[src/rtl/misr_pkg.sv]
// ============================================================================
// Module      : misr_pkg
// Description : Shared mode/state encodings and default polynomial for the MISR.
// Revision    : 1.0 - initial release
// ============================================================================
`default_nettype none

package misr_pkg;

  localparam logic [31:0] DEFAULT_POLY_32 = 32'h00010811;

  typedef enum logic [1:0] {
    MODE_NORMAL = 2'b00,
    MODE_HOLD   = 2'b01,
    MODE_SHIFT  = 2'b10,
    MODE_LOAD   = 2'b11
  } mode_e;

  typedef enum logic [1:0] {
    ST_IDLE = 2'b00,
    ST_RUN  = 2'b01,
    ST_DONE = 2'b10
  } state_e;

endpackage

`default_nettype wire

[src/rtl/misr_next.sv]
// ============================================================================
// Module      : misr_next
// Description : One parallel compression step of the multiple-input signature register.
// Revision    : 1.0 - initial release
// ============================================================================
`default_nettype none

module misr_next #(
  parameter int               WIDTH = 32,
  parameter logic [WIDTH-1:0] POLY  = WIDTH'(32'h00010811)
) (
  input  logic [WIDTH-1:0] i_sig,
  input  logic [WIDTH-1:0] i_din,
  output logic [WIDTH-1:0] o_next
);

  // Stage 0 always takes the feedback bit, whatever POLY[0] holds.
  localparam logic [WIDTH-1:0] c_taps = {POLY[WIDTH-1:1], 1'b1};

  logic w_fb;

  assign w_fb   = i_sig[WIDTH-1];
  assign o_next = {i_sig[WIDTH-2:0], 1'b0} ^ i_din ^ (c_taps & {WIDTH{w_fb}});

endmodule

`default_nettype wire

[src/rtl/crc_misr_param.sv]
// ============================================================================
// Module      : crc_misr_param
// Description : Parameterised MISR with run-length FSM, scan/load test modes and golden compare.
// Revision    : 1.0 - initial release
// ============================================================================
`default_nettype none

module crc_misr_param
  import misr_pkg::*;
#(
  parameter int               WIDTH = 32,
  parameter logic [WIDTH-1:0] POLY  = WIDTH'(DEFAULT_POLY_32),
  parameter int               LEN_W = 16
) (
  input  logic             CLK,
  input  logic             RESET,
  input  logic             TM1,
  input  logic             TM0,
  input  logic             START,
  input  logic [LEN_W-1:0] LEN,
  input  logic             DIN_VALID,
  input  logic [WIDTH-1:0] DIN,
  input  logic [WIDTH-1:0] SEED,
  input  logic [WIDTH-1:0] GOLDEN,
  input  logic             SCAN_IN,
  output logic [WIDTH-1:0] SIG,
  output logic             SCAN_OUT,
  output logic             BUSY,
  output logic             DONE,
  output logic             PASS
);

  mode_e            w_mode;
  state_e           r_state;
  state_e           w_state_nxt;
  logic [WIDTH-1:0] r_sig;
  logic [WIDTH-1:0] w_sig_nxt;
  logic [WIDTH-1:0] w_comp;
  logic [LEN_W-1:0] r_cnt;
  logic [LEN_W-1:0] w_cnt_nxt;
  logic             r_pass;
  logic             w_pass_nxt;

  assign w_mode = mode_e'({TM1, TM0});

  misr_next #(
    .WIDTH (WIDTH),
    .POLY  (POLY)
  ) u_next (
    .i_sig  (r_sig),
    .i_din  (DIN),
    .o_next (w_comp)
  );

  always_ff @(posedge CLK or negedge RESET) begin
    if (!RESET) begin
      r_state <= ST_IDLE;
      r_sig   <= '0;
      r_cnt   <= '0;
      r_pass  <= 1'b0;
    end else begin
      r_state <= w_state_nxt;
      r_sig   <= w_sig_nxt;
      r_cnt   <= w_cnt_nxt;
      r_pass  <= w_pass_nxt;
    end
  end

  // Only NORMAL mode moves the FSM; the test modes touch the signature alone.
  always_comb begin
    w_state_nxt = r_state;
    w_sig_nxt   = r_sig;
    w_cnt_nxt   = r_cnt;
    w_pass_nxt  = r_pass;
    case (w_mode)
      MODE_NORMAL: begin
        case (r_state)
          ST_IDLE, ST_DONE: begin
            if (START) begin
              w_sig_nxt = SEED;
              w_cnt_nxt = LEN;
              if (LEN != '0) begin
                w_state_nxt = ST_RUN;
                w_pass_nxt  = 1'b0;
              end else begin
                w_state_nxt = ST_DONE;
                w_pass_nxt  = (SEED == GOLDEN);
              end
            end
          end
          ST_RUN: begin
            if (DIN_VALID) begin
              w_sig_nxt = w_comp;
              // Saturate at zero so the counter can never wrap.
              if (r_cnt <= LEN_W'(1)) begin
                w_cnt_nxt   = '0;
                w_state_nxt = ST_DONE;
                w_pass_nxt  = (w_comp == GOLDEN);
              end else begin
                w_cnt_nxt = r_cnt - LEN_W'(1);
              end
            end
          end
          default: w_state_nxt = ST_IDLE;
        endcase
      end
      MODE_SHIFT: w_sig_nxt = {r_sig[WIDTH-2:0], SCAN_IN};
      MODE_LOAD:  w_sig_nxt = SEED;
      default:    w_sig_nxt = r_sig;
    endcase
  end

  always_comb begin
    BUSY     = (r_state == ST_RUN);
    DONE     = (r_state == ST_DONE);
    PASS     = r_pass;
    SIG      = r_sig;
    SCAN_OUT = r_sig[WIDTH-1];
  end

endmodule

`default_nettype wire

[config.mk]
export PLATFORM = ihp-sg13g2
export DESIGN_NAME = crc_misr_param
export DESIGN_NICKNAME = d
export VERILOG_FILES = /design/src/rtl/misr_pkg.sv /design/src/rtl/misr_next.sv /design/src/rtl/crc_misr_param.sv
export SDC_FILE = /design/constraint.sdc
export NUM_CORES = 1
export LEC_CHECK = 0
export ABC_AREA = 1
export BUFFER_PORTS_ARGS = -buffer_cell sg13g2_buf_4
export CAP_MARGIN = 30
export CORE_ASPECT_RATIO = 1.5
export CORE_MARGIN = 25
export CORE_UTILIZATION = 58
export CTS_BUF_LIST = sg13g2_buf_16
export CTS_CLUSTER_DIAMETER = 60
export CTS_CLUSTER_SIZE = 4
export DETAILED_ROUTE_END_ITERATION = 10
export HOLD_SLACK_MARGIN = 0.08
export PLACE_DENSITY = 0.89
export SLEW_MARGIN = 10
export SYNTH_ARGS = -nofsm -noshare
export SYNTH_HDL_FRONTEND = slang
export SYNTH_SLANG_ARGS = --single-unit
[constraint.sdc]
create_clock -name CLK -period 2.9 [get_ports CLK]
set_input_delay 0.29 -clock CLK [delete_from_list [all_inputs] [get_ports CLK]]
set_output_delay 0.29 -clock CLK [all_outputs]
set_load 0.1 [all_outputs]
; Word level (Yosys, flattened, before mapping)
; Index checks and enable logic that the tools add are counted.
[op_classes]
n_addsub = 1
n_lt_le_gt_ge = 1
n_eq_ne = 12
mux = 18
bitwise = 2
reduce_logical = 10
[op_table]
columns = operator, count
row1 = 32-bit case mux with 3 select lines, 1
row2 = 32-bit equality test, 2
row3 = 32-bit two-way mux, 2
row4 = 32-bit case mux with 2 select lines, 1
row5 = 16-bit two-way mux, 3
row6 = 16-bit case mux with 2 select lines, 1
row7 = 32-bit by 17-bit bitwise XOR with 32-bit output, 1
row8 = 32-bit bitwise XOR, 1
row9 = 16-bit by 1-bit less-or-equal comparator with 1-bit output (second input constant), 1
row10 = 16-bit nonzero test, 1
row11 = 16-bit by 1-bit subtractor with 16-bit output (second input constant), 1
row12 = 4-bit AND reduction, 3
row13 = 2-bit two-way mux, 4
row14 = 2-bit equality test (second input constant), 3
row15 = 3-bit != test (second input constant), 2
row16 = 5-bit AND reduction, 1
row17 = 2-bit zero test, 2
row18 = 1-bit two-way mux, 4
row19 = 2-bit != test (second input constant), 2
row20 = 2-bit case mux with 2 select lines, 1
row21 = 3-bit by 2-bit != test with 1-bit output (second input constant), 1
row22 = 3-bit nonzero test, 1
row23 = 2-bit by 1-bit equality test with 1-bit output (second input constant), 1
row24 = 2-bit by 1-bit != test with 1-bit output (second input constant), 1
row25 = other kinds (3), 3
[totals]
regBits = 51
out_inout_bits = 36
wordCells = 48

; Logic depth before layout (Yosys ltp)
; Gate-level depths: netlist of run 1.
[depth]
ltp_word = 6
mapped_depth = 12

; Modules after synthesis
; From an unflattened synthesis of run 1, not the netlist that was laid out.
[hier_totals]
hier_cells = 638
area_unflattened_um2 = 7867.3
[modules_own_cells]
columns = mod, n_inst, cells_each, area_per_inst_um2, seq_area_each_um2
row1 = crc_misr_param, 1, 583, 7199.6, 2498.4
row2 = misr_next, 1, 55, 667.7, 0.0

; Worst setup path after synthesis of run 1
; No wires, ideal clock.
[synth_timing]
kind = register -> register
startpoint = reg r_state[0]
endpoint = reg r_sig[27], in the netlist SIG[27]
setup_ps = 121
arrival_time_ps = 1347
required_ps = 2779
setup_slack_ps = 1432
path_stages_with_launch = 11
n_path_buf = 2
path_cell_list = dfrbpq_1 -> inv_4 -> nor2_2 -> inv_4 -> o21ai_1 -> inv_1 -> nand3b_1 -> nand2_2 -> buf_8 -> buf_8 -> mux2_1
[synth_rtl]
columns = element, line
row1 = from (decl), crc_misr_param.sv:34  ; state_e r_state;
row2 = from (signal assigned), crc_misr_param.sv:62  ; r_state <= w_state_nxt;
row3 = 2-bit by 1-bit equality test with 1-bit output *, -
row4 = named net BUSY, crc_misr_param.sv:28  ; output logic BUSY,
row5 = 32-bit case mux with 2 select lines (tied with other cells), crc_misr_param.sv:77  ; case (r_state)
row6 = 32-bit case mux with 3 select lines or 4-bit AND reduction (tied branches), -
row7 = to (signal assigned), crc_misr_param.sv:63  ; r_sig <= w_sig_nxt;
row8 = to (decl), crc_misr_param.sv:36  ; logic [WIDTH-1:0] r_sig;
; The timed path passes the listed nets; every way through them passes the cells marked *.
; A chain may end at the register's enable or synchronous reset.

; Worst setup path in the final report of run 1
[layout_timing]
startpoint = reg r_state[0]
endpoint = reg r_sig[23], in the netlist SIG[23]
[layout_between]
elab_chain_len = 4
[layout_lines]
columns = element, line
row1 = 2-bit equality test or 2-bit zero test (tied branches), crc_misr_param.sv:77
row2 = 2-bit OR reduction, crc_misr_param.sv:77
row3 = 32-bit case mux with 2 select lines (tied with other cells), crc_misr_param.sv:77
row4 = 32-bit case mux with 3 select lines or 4-bit AND reduction (tied branches), -
; Parallel ways exist; a longest one is shown, timed or not.

==> impl_metrics.json, run 1 <==
{
  "critical_path_class": "reg -> reg",
  "synth_flop_cell": "dfrbpq_1",
  "grt_max_degree": 9,
  "grt.overflow.total": 0,
  "cp_max_fo": 8,
  "cts_resized": 0,
  "fin_crit_ns": 1.79,
  "wl_per_cell_um": 30.0,
  "holdBufCountCts": 0,
  "die_area_um2": 27800,
  "switching_share_pct": 34.9,
  "taps": 0,
  "hold_class": "reg -> reg",
  "reg2reg_slack_ns": 1.11,
  "drtAntennaViolNets": 0,
  "pin_count": 155,
  "cp_slowest_stage_delay_ns": 0.23,
  "nets": 918,
  "avgSynthCellArea_um2": 12.5,
  "fp-row-count": 37,
  "cts_tree": "built",
  "numCtsBuffers": 9,
  "critical_path.startpoint": "r_state[0]$_DFFE_PN0P_",
  "die_x_um": 145,
  "synth_seq_cells": 51,
  "syn_nets": 742,
  "viasPerCell": 6.46,
  "start_util_pct": 59.3,
  "netlist_top_cells_count": "nand2_1 (107), nor2_1 (89), inv_1 (74), o21ai_1 (60), dfrbpq_1 (51)",
  "finalClockSkew_ns": 0.00236,
  "hold_start": "r_cnt[15]$_DFFE_PN0P_",
  "cap_violations": 0,
  "instances_no_fill": 802,
  "layout-drive-gt1-share_pct": 22.4,
  "drc": 0,
  "cp_top_family": "buffers and inverters",
  "gp_congestion": 0.584,
  "power.density_nw_per_um2": 283,
  "root_buffer": "buf_16",
  "htree_levels": 3,
  "r2r_start": "r_state[0]$_DFFE_PN0P_",
  "yosys.area.top_type": "dfrbpq_1",
  "min_path_cells": 2,
  "multi_input_area_um2": 4580,
  "report.final.slew_viol_count": 0,
  "required_ns": 2.94,
  "power.leakage_nw": 257,
  "end_kind": "flop",
  "setup_viol": 0,
  "yosysMostFrequentCell": "nand2_1",
  "first_pass_iters": 5,
  "arrival_ns": 1.83,
  "worst_slew_pin_slew_ns": 0.294,
  "critPathSlowestCell": "dfrbpq_1",
  "worstHoldEndpoint": "r_cnt[15]$_DFFE_PN0P_",
  "antenna_found_initial": 0,
  "dp.final_hpwl_um": 20800,
  "combPwrFrac_pct": 36.6,
  "yosysSeqAreaShare_pct": 32.0,
  "fin_tns_setup_ns": 0,
  "cp_cell_sequence": "inv_4 -> nor2_2 -> inv_4 -> nor2_2 -> buf_1 -> inv_1 -> buf_1 -> buf_1 -> o21ai_1 -> mux2_1",
  "grt_pass1_wl_um": 36200,
  "internal_power_mw": 1.92,
  "ff2ff_path_depth": 10,
  "cp-start-kind": "flop",
  "drtIter0Drc": 553,
  "p_clk_share_pct": 23.0,
  "antenna_cells": 0,
  "hold_violations": 0,
  "path_clk_slew_ns": 0.03,
  "clock_tree.buffer_depth": 2,
  "fmax_mhz": 558,
  "grt_use_total_pct": 11.8,
  "slew_headroom_pct": 88.3,
  "path_buf_inv": 6,
  "fin_crit_sh_pct": 61.8,
  "hold_ws_ns": 0.289,
  "totalPowerFinal_mw": 2.96,
  "syn_inst": 623,
  "status": "finished clean",
  "clk_latency_ns": 0.16,
  "seqPwrFrac_pct": 40.5,
  "die_h_um": 192,
  "r2r_end": "SIG[23]$_DFFE_PN0P_",
  "post-cts-setup-buffers": 0,
  "cp_common_cell": "buf_1",
  "netlist.area_leader.share_pct": 32.0,
  "clkSinkCount": 51,
  "vias": 5178,
  "num-fill-cells": 581,
  "ir_worst_vdd_mv": 2.86,
  "rsz0062_at_grt": "false",
  "synthToLayoutAreaGrowth_pct": 33.7,
  "synth_area_leaders": "dfrbpq_1 (32%), nand2_1 (9.9%), nor2_1 (8.3%), o21ai_1 (7.0%), a22oi_1 (6.9%)",
  "synth_cell_types": 30,
  "synth_area_um2": 7810,
  "drv_fanout": 0,
  "dp.cells": 788,
  "grt_pass1_vias": 4960,
  "wirelength_um": 24100,
  "coreArea_um2": 13200,
  "yosysWarnings": 1,
  "seqCellArea_um2": 2500,
  "port_buffers": 154,
  "p_sw_mw": 1.03
}
-- state kept, by name, indices dropped and copies added, names as in the netlist --
| name | count |
|---|---|
| SIG | 32 |
| r_cnt | 16 |
| r_state | 2 |
| PASS | 1 |
-- layout by cell type (no fill, tap or decap) --
master / Yosys / final
a21oi_1: 27 / 27
dfrbpq_1: 51 / 51
inv_8: 1 / 1
buf_16: 0 / 9
xor2_1: 20 / 20
nor3_1: 6 / 6
nor2_1: 89 / 89
a22oi_1: 50 / 50
nand2b_1: 3 / 3
buf_1: 8 / 31
nor2b_2: 1 / 1
a21o_1: 4 / 4
nor4_1: 1 / 1
nand4_1: 3 / 3
nor2_2: 2 / 2
inv_1: 74 / 79
nand3_1: 24 / 24
nand2_1: 107 / 107
nor3_2: 3 / 3
xnor2_1: 37 / 37
a221oi_1: 1 / 1
o21ai_1: 60 / 60
nand2_2: 5 / 5
mux2_1: 19 / 19
buf_4: 5 / 154
nor2b_1: 7 / 7
nand3b_1: 3 / 3
inv_2: 2 / 2
inv_4: 3 / 3
-- cell families after synthesis --
logic type | count (synthesis) | share of synthesized area [%]
buffers and inverters | 100 | 9.41
AOI/OAI and AO/OA | 142 | 17.9
DFF | 51 | 32.0
and+or+nand+nor | 254 | 25.7
muxes | 19 | 4.42
xor gates and xnor gates | 57 | 10.6
-- how the worst max path moves through the flow --
stage / slack, ns / end / depth (start not counted)
after global placement: 1.28 / SIG[17]$_DFFE_PN0P_ / 11
after global routing: 0.98 / SIG[17]$_DFFE_PN0P_ / 11
final: 1.11 / SIG[23]$_DFFE_PN0P_ / 10
after CTS: 1.17 / SIG[20]$_DFFE_PN0P_ / 11
after floorplan: 1.43 / SIG[27]$_DFFE_PN0P_ / 10
after detailed placement: 1.18 / SIG[17]$_DFFE_PN0P_ / 11
-- layer usage --
layer   part of all wire, %  track usage [%]  wire length (um)
Metal2                   48             31.2             11500
Metal3                   39             16.0              9400
Metal4                   13             2.29              3130
Metal5                 0.27                0                65
-- power groups by stage --
stage               combinational (mW)  sequential, mW  clock [mW]
finish                            1.08            1.20       0.678
CTS                               1.08            1.20       0.679
global placement                  1.05            1.20           0
floorplan                        0.391            1.50           0
detailed placement                1.07            1.20           0
global route                      1.14            1.21       0.705
-- per-stage QoR --
| step | cell area, um^2 | utilization (%) | setup WS [ns] |
|---|---|---|---|
| after global routing | 10400 | 79.3 | 0.985 |
| after floorplan | 7810 | - | 1.43 |
| after global placement | 10000 | 76.0 | 1.28 |
| after detailed placement | 10000 | 76.0 | 1.18 |
| final | 10400 | 79.3 | 1.11 |
| after CTS | 10400 | 79.3 | 1.17 |
-- final cells by class --
cell class / instances / area share [%]
multi-input combinational: 472 / 43.8
timing repair buffer: 185 / 23.6
sequential: 51 / 23.9
inverter: 80 / 4.48
clock buffer: 9 / 3.91
clock inverter: 5 / 0.261
-- worst register-to-register path, stage by stage (launching register included) --
cell and delay [ns]:
dfrbpq_1 0.23, inv_4 0.05, nor2_2 0.12, inv_4 0.06, nor2_2 0.15, buf_1 0.21, inv_1 0.19, buf_1 0.20
buf_1 0.21, o21ai_1 0.13, mux2_1 0.12
(Power assumes the default switching activity.)
==> run 2: changes to the inputs <==
--- a/config.mk
+++ b/config.mk
@@ -10,13 +10,13 @@
 export CAP_MARGIN = 30
 export CORE_ASPECT_RATIO = 1.5
 export CORE_MARGIN = 25
-export CORE_UTILIZATION = 58
+export CORE_UTILIZATION = 49
 export CTS_BUF_LIST = sg13g2_buf_16
 export CTS_CLUSTER_DIAMETER = 60
 export CTS_CLUSTER_SIZE = 4
 export DETAILED_ROUTE_END_ITERATION = 10
 export HOLD_SLACK_MARGIN = 0.08
-export PLACE_DENSITY = 0.89
+export PLACE_DENSITY = 0.79
 export SLEW_MARGIN = 10
 export SYNTH_ARGS = -nofsm -noshare
 export SYNTH_HDL_FRONTEND = slang
==> constraint.sdc (replaced) <==
create_clock -name CLK -period 1.53 [get_ports CLK]
set_input_delay 0.153 -clock CLK [delete_from_list [all_inputs] [get_ports CLK]]
set_output_delay 0.153 -clock CLK [all_outputs]
set_load 0.1 [all_outputs]
==> impl_metrics.json, run 2 (same netlist as run 1, synthesis figures left out) <==
{
  "wl_per_cell_um": 30.4,
  "antenna_cells": 0,
  "synthToLayoutAreaGrowth_pct": 34.2,
  "drtIter0Drc": 494,
  "pin_count": 155,
  "viasPerCell": 6.36,
  "grt_pass1_vias": 4996,
  "drv_fanout": 0,
  "fmax_mhz": 712,
  "antenna_found_initial": 0,
  "gp_congestion": 0.584,
  "grt_max_degree": 9,
  "final_common_cell": "buf_4",
  "path_buf_inv": 5,
  "coreArea_um2": 15500,
  "fp-row-count": 40,
  "critPathSlowestCell": "dfrbpq_1",
  "grt_busiest_layer": "Metal2",
  "start_util_pct": 50.5,
  "vias": 5123,
  "htree_levels": 3,
  "cp_slowest_stage_delay_ns": 0.23,
  "drtAntennaViolNets": 0,
  "grt.overflow.total": 0,
  "clk_latency_ns": 0.17,
  "dp.cells": 792,
  "slew_headroom_pct": 85.8,
  "worst_slew_pin_slew_ns": 0.356,
  "end_kind": "flop",
  "critical_path_class": "reg -> reg",
  "multi_input_area_um2": 4580,
  "fin_crit_sh_pct": 91.8,
  "port_buffers": 154,
  "cp-start-kind": "flop",
  "cp_top_family": "buffers and inverters",
  "grt_use_total_pct": 10.6,
  "cp_max_fo": 8,
  "metal3_usage_pct": 15.0,
  "wirelength_um": 24500,
  "final_cell_mix": "buf_4 (154), nand2_1 (106), nor2_1 (89)",
  "root_buffer": "buf_16",
  "nets": 922,
  "fin_crit_ns": 1.40,
  "power.leakage_nw": 388,
  "cts_tree": "built",
  "instances_no_fill": 806,
  "largest_reg_flops": 32,
  "power.density_nw_per_um2": 534,
  "die_x_um": 153,
  "seqCellArea_um2": 2500,
  "clkSinkCount": 51,
  "rsz0062_at_grt": "false",
  "dpl_worst_slack_ns": 0.0846,
  "die_area_um2": 31300,
  "use_metal2_pct": 27.9,
  "path_clk_slew_ns": 0.02,
  "holdBufCountCts": 0,
  "hold_class": "in -> reg",
  "ir_worst_vdd_mv": 9.19,
  "grt_pass1_wl_um": 36300,
  "arrival_ns": 1.46,
  "drc": 0,
  "cts_resized": 0,
  "dp.final_hpwl_um": 21200,
  "numCtsBuffers": 9,
  "first_pass_iters": 5,
  "num-fill-cells": 799,
  "report.final.slew_viol_count": 0,
  "grtUsagemetal4_pct": 1.07,
  "cap_violations": 0,
  "cp_common_cell": "inv_4",
  "status": "finished clean",
  "hold_violations": 0,
  "fin_tns_setup_ns": 0,
  "hold_ws_ns": 0.171,
  "die_h_um": 205,
  "cp_cell_sequence": "inv_4 -> nor2_2 -> inv_4 -> o21ai_1 -> inv_1 -> nand3b_1 -> nand2_2 -> inv_4 -> buf_1 -> a21oi_1 -> a21o_1",
  "taps": 0,
  "post-cts-setup-buffers": 0,
  "layout-drive-gt1-share_pct": 23.2,
  "clock_tree.buffer_depth": 2,
  "timing.final.ws_setup_ns": 0.125,
  "finalClockSkew_ns": 0.00284,
  "setup_viol": 0,
  "required_ns": 1.58
}
## run 2: changes by cell type in the layout (fill, tap and decap cells not counted), sizes merged
cell  delta
buf      +4
## run 2: worst reg2reg max path: stages (launching register included)
cell and delay, ns:
dfrbpq_1 0.23, inv_4 0.05, nor2_2 0.12, inv_4 0.06
o21ai_1 0.16, inv_1 0.07, nand3b_1 0.06, nand2_2 0.16
inv_4 0.10, buf_1 0.12, a21oi_1 0.04, a21o_1 0.11
## run 2: layout make-up
cell class                 instances  area share (%)
clock buffer                       9            3.89
clock inverter                     5           0.260
inverter                          80            4.47
multi-input combinational        472            43.7
sequential                        51            23.8
timing repair buffer             189            23.9
## run 2: path summary, 6_finish.rpt
kind	start	end	slack [ns]	depth (start not counted)
worst min register to register	r_cnt[15]$_DFFE_PN0P_	r_cnt[15]$_DFFE_PN0P_	0.30	2
worst max-delay path	r_state[0]$_DFFE_PN0P_	SIG[8]$_DFFE_PN0P_	0.13	11
min in group asynchronous	RESET	SIG[8]$_DFFE_PN0P_	0.21	1
worst min-delay path	LEN[15]	r_cnt[15]$_DFFE_PN0P_	0.17	3
max in group asynchronous	RESET	SIG[24]$_DFFE_PN0P_	0.82	3
worst max register to register	r_state[0]$_DFFE_PN0P_	SIG[8]$_DFFE_PN0P_	0.13	11
## run 2: routing by layer
| layer | wire length [um] | share of wire [%] |
|---|---|---|
| Metal4 | 2240 | 9.1 |
| Metal3 | 10200 | 42 |
| Metal2 | 12000 | 49 |
| Metal5 | 31 | 0.13 |
## run 2: where the power goes
part / internal, mW / switching [mW] / total (mW)
clock: 0.865 / 0.420 / 1.28
sequential: 2.06 / 0.206 / 2.26
combinational: 0.730 / 1.32 / 2.05
## run 2: per-stage QoR
| stage | power (mW) | area [um^2] | utilization (%) |
|---|---|---|---|
| 2_1_floorplan | 3.59 | 7810 | - |
| 3_3_place_gp | 4.27 | 10000 | 64.9 |
| 3_5_place_dp | 4.31 | 10000 | 64.9 |
| 4_1_cts | 5.61 | 10500 | 67.7 |
| 5_1_grt | 5.81 | 10500 | 67.8 |
| 6_report | 5.60 | 10500 | 67.8 |
==> run 3: changes to the inputs <==
--- a/config.mk
+++ b/config.mk
@@ -17,6 +17,7 @@
 export DETAILED_ROUTE_END_ITERATION = 10
 export HOLD_SLACK_MARGIN = 0.08
 export PLACE_DENSITY = 0.79
+export RECOVER_POWER = 100
 export SLEW_MARGIN = 10
 export SYNTH_ARGS = -nofsm -noshare
 export SYNTH_HDL_FRONTEND = slang
==> impl_metrics.json, run 3 (same netlist as run 1, synthesis figures left out) <==
{
  "end_kind": "flop",
  "largest_reg_flops": 32,
  "required_ns": 1.58,
  "seqPwrFrac_pct": 41.3,
  "dp.final_hpwl_um": 21200,
  "wl_per_cell_um": 30.5,
  "internal_power_mw": 3.52,
  "switching_share_pct": 35.6,
  "drtAntennaViolNets": 0,
  "setup_viol": 0,
  "drc": 0,
  "wirelength_um": 24600,
  "wl_metal4_um": 2190,
  "clock_tree.buffer_depth": 2,
  "hold_ws_ns": 0.173,
  "hold_violations": 0,
  "htree_levels": 3,
  "worst_slew_pin_slew_ns": 0.464,
  "final_cell_mix": "buf_4 (117), nand2_1 (106), nor2_1 (89)",
  "grt_pass1_vias": 4996,
  "antenna_cells": 0,
  "coreArea_um2": 15500,
  "root_buffer": "buf_16",
  "layout-drive-gt1-share_pct": 18.1,
  "cts_tree": "built",
  "vias": 5152,
  "taps": 0,
  "numCtsBuffers": 9,
  "finalClockSkew_ns": 0.00267,
  "port_buffers": 154,
  "clk_latency_ns": 0.17,
  "die_x_um": 153,
  "p_clk_share_pct": 23.6,
  "grt_pass1_wl_um": 36300,
  "final_common_cell": "buf_4",
  "report.final.slew_viol_count": 0,
  "drtIter0Drc": 510,
  "num-fill-cells": 832,
  "fmax_mhz": 716,
  "synthToLayoutAreaGrowth_pct": 30.7,
  "grt_use_total_pct": 10.6,
  "holdBufCountCts": 0,
  "dr.max_layer_used": "Metal5",
  "fin_tns_setup_ns": 0,
  "fin_crit_sh_pct": 91.2,
  "totalPowerFinal_mw": 5.46,
  "antenna_found_initial": 0,
  "wl_metal2_um": 12100,
  "grt.overflow.total": 0,
  "arrival_ns": 1.45,
  "power.density_nw_per_um2": 535,
  "slew_headroom_pct": 81.5,
  "fin_crit_ns": 1.40,
  "clkSinkCount": 51,
  "first_pass_iters": 4,
  "wl_metal3_um": 10300,
  "die_area_um2": 31300,
  "power.leakage_nw": 395,
  "path_clk_slew_ns": 0.02,
  "drv_fanout": 0,
  "cp_max_fo": 8,
  "timing.final.ws_setup_ns": 0.134,
  "hold_class": "in -> reg",
  "combPwrFrac_pct": 35.2,
  "rsz0062_at_grt": "false",
  "ir_worst_vdd_mv": 9.12,
  "fp-row-count": 40,
  "p_sw_mw": 1.94,
  "nets": 922,
  "start_util_pct": 50.5,
  "viasPerCell": 6.39,
  "cap_violations": 0,
  "status": "finished clean",
  "die_h_um": 205,
  "critical_path_class": "reg -> reg",
  "dpl_worst_slack_ns": 0.0846,
  "grt_max_degree": 9,
  "pin_count": 155,
  "gp_congestion": 0.584,
  "cp-start-kind": "flop"
}
==> run 3: changes by cell type in the layout (fill, tap and decap cells not counted) <==
cell	before	now
buf_2	6	4
nor2b_2	1	0
buf_4	154	117
inv_1	79	80
nor2b_1	7	8
inv_2	2	1
buf_1	29	68
==> run 3: critical path: stages (launching register included) <==
cell      delay [ns]
dfrbpq_1        0.23
inv_4           0.05
nor2_2          0.12
inv_4           0.06
o21ai_1         0.16
inv_1           0.07
nand3b_1        0.06
nand2_2         0.16
inv_4           0.09
buf_1           0.12
a21oi_1         0.04
a21o_1          0.11
==> run 3: worst paths after layout <==
path | endpoint | slack [ns] | start | cells past startpoint
max | SIG[8]$_DFFE_PN0P_ | 0.13 | r_state[0]$_DFFE_PN0P_ | 11
min | r_cnt[15]$_DFFE_PN0P_ | 0.17 | LEN[15] | 3
max reg2reg | SIG[8]$_DFFE_PN0P_ | 0.13 | r_state[0]$_DFFE_PN0P_ | 11
min reg2reg | PASS$_DFFE_PN0P_ | 0.30 | PASS$_DFFE_PN0P_ | 2
max in group asynchronous | SIG[24]$_DFFE_PN0P_ | 0.57 | RESET | 3
min in group asynchronous | SIG[8]$_DFFE_PN0P_ | 0.36 | RESET | 1
==> run 3: final cells by class <==
| class | count | area, um^2 | area share, % |
|---|---|---|---|
| clock buffer | 9 | 408 | 4.00 |
| sequential | 51 | 2500 | 24.5 |
| clock inverter | 5 | 27.2 | 0.267 |
| inverter | 80 | 466 | 4.57 |
| multi-input combinational | 472 | 4580 | 44.8 |
| timing repair buffer | 189 | 2230 | 21.8 |
==> run 3: repair_timing <==
action	4_1_cts	5_1_grt
setup buffers	0	0
endpoints found under the hold margin	0	0
endpoints found under the setup margin	0	16
resized for setup	0	4
==> run 3: routing by layer <==
metal	global-route usage (%)	vias up
Metal1	-	2457
Metal2	27.9	2370
Metal3	15.0	323
Metal4	1.07	2
Metal5	0	-
==> run 3: stage by stage <==
stage,utilization [%],cell area [um^2],std cells
CTS,67.7,10500,806
floorplan,-,7810,623
global placement,64.9,10000,792
detailed placement,64.9,10000,792
global route,66.0,10200,806
finish,66.0,10200,806
==> run 3: power by group through the flow <==
| stage | Sequential (mW) | Clock [mW] | Combinational, mW |
|---|---|---|---|
| 3_3_place_gp | 2.27 | 0 | 2.00 |
| 6_report | 2.25 | 1.29 | 1.92 |
| 3_5_place_dp | 2.28 | 0 | 2.04 |
| 5_1_grt | 2.28 | 1.34 | 2.05 |
| 4_1_cts | 2.27 | 1.30 | 2.05 |
| 2_1_floorplan | 2.85 | 0 | 0.741 |
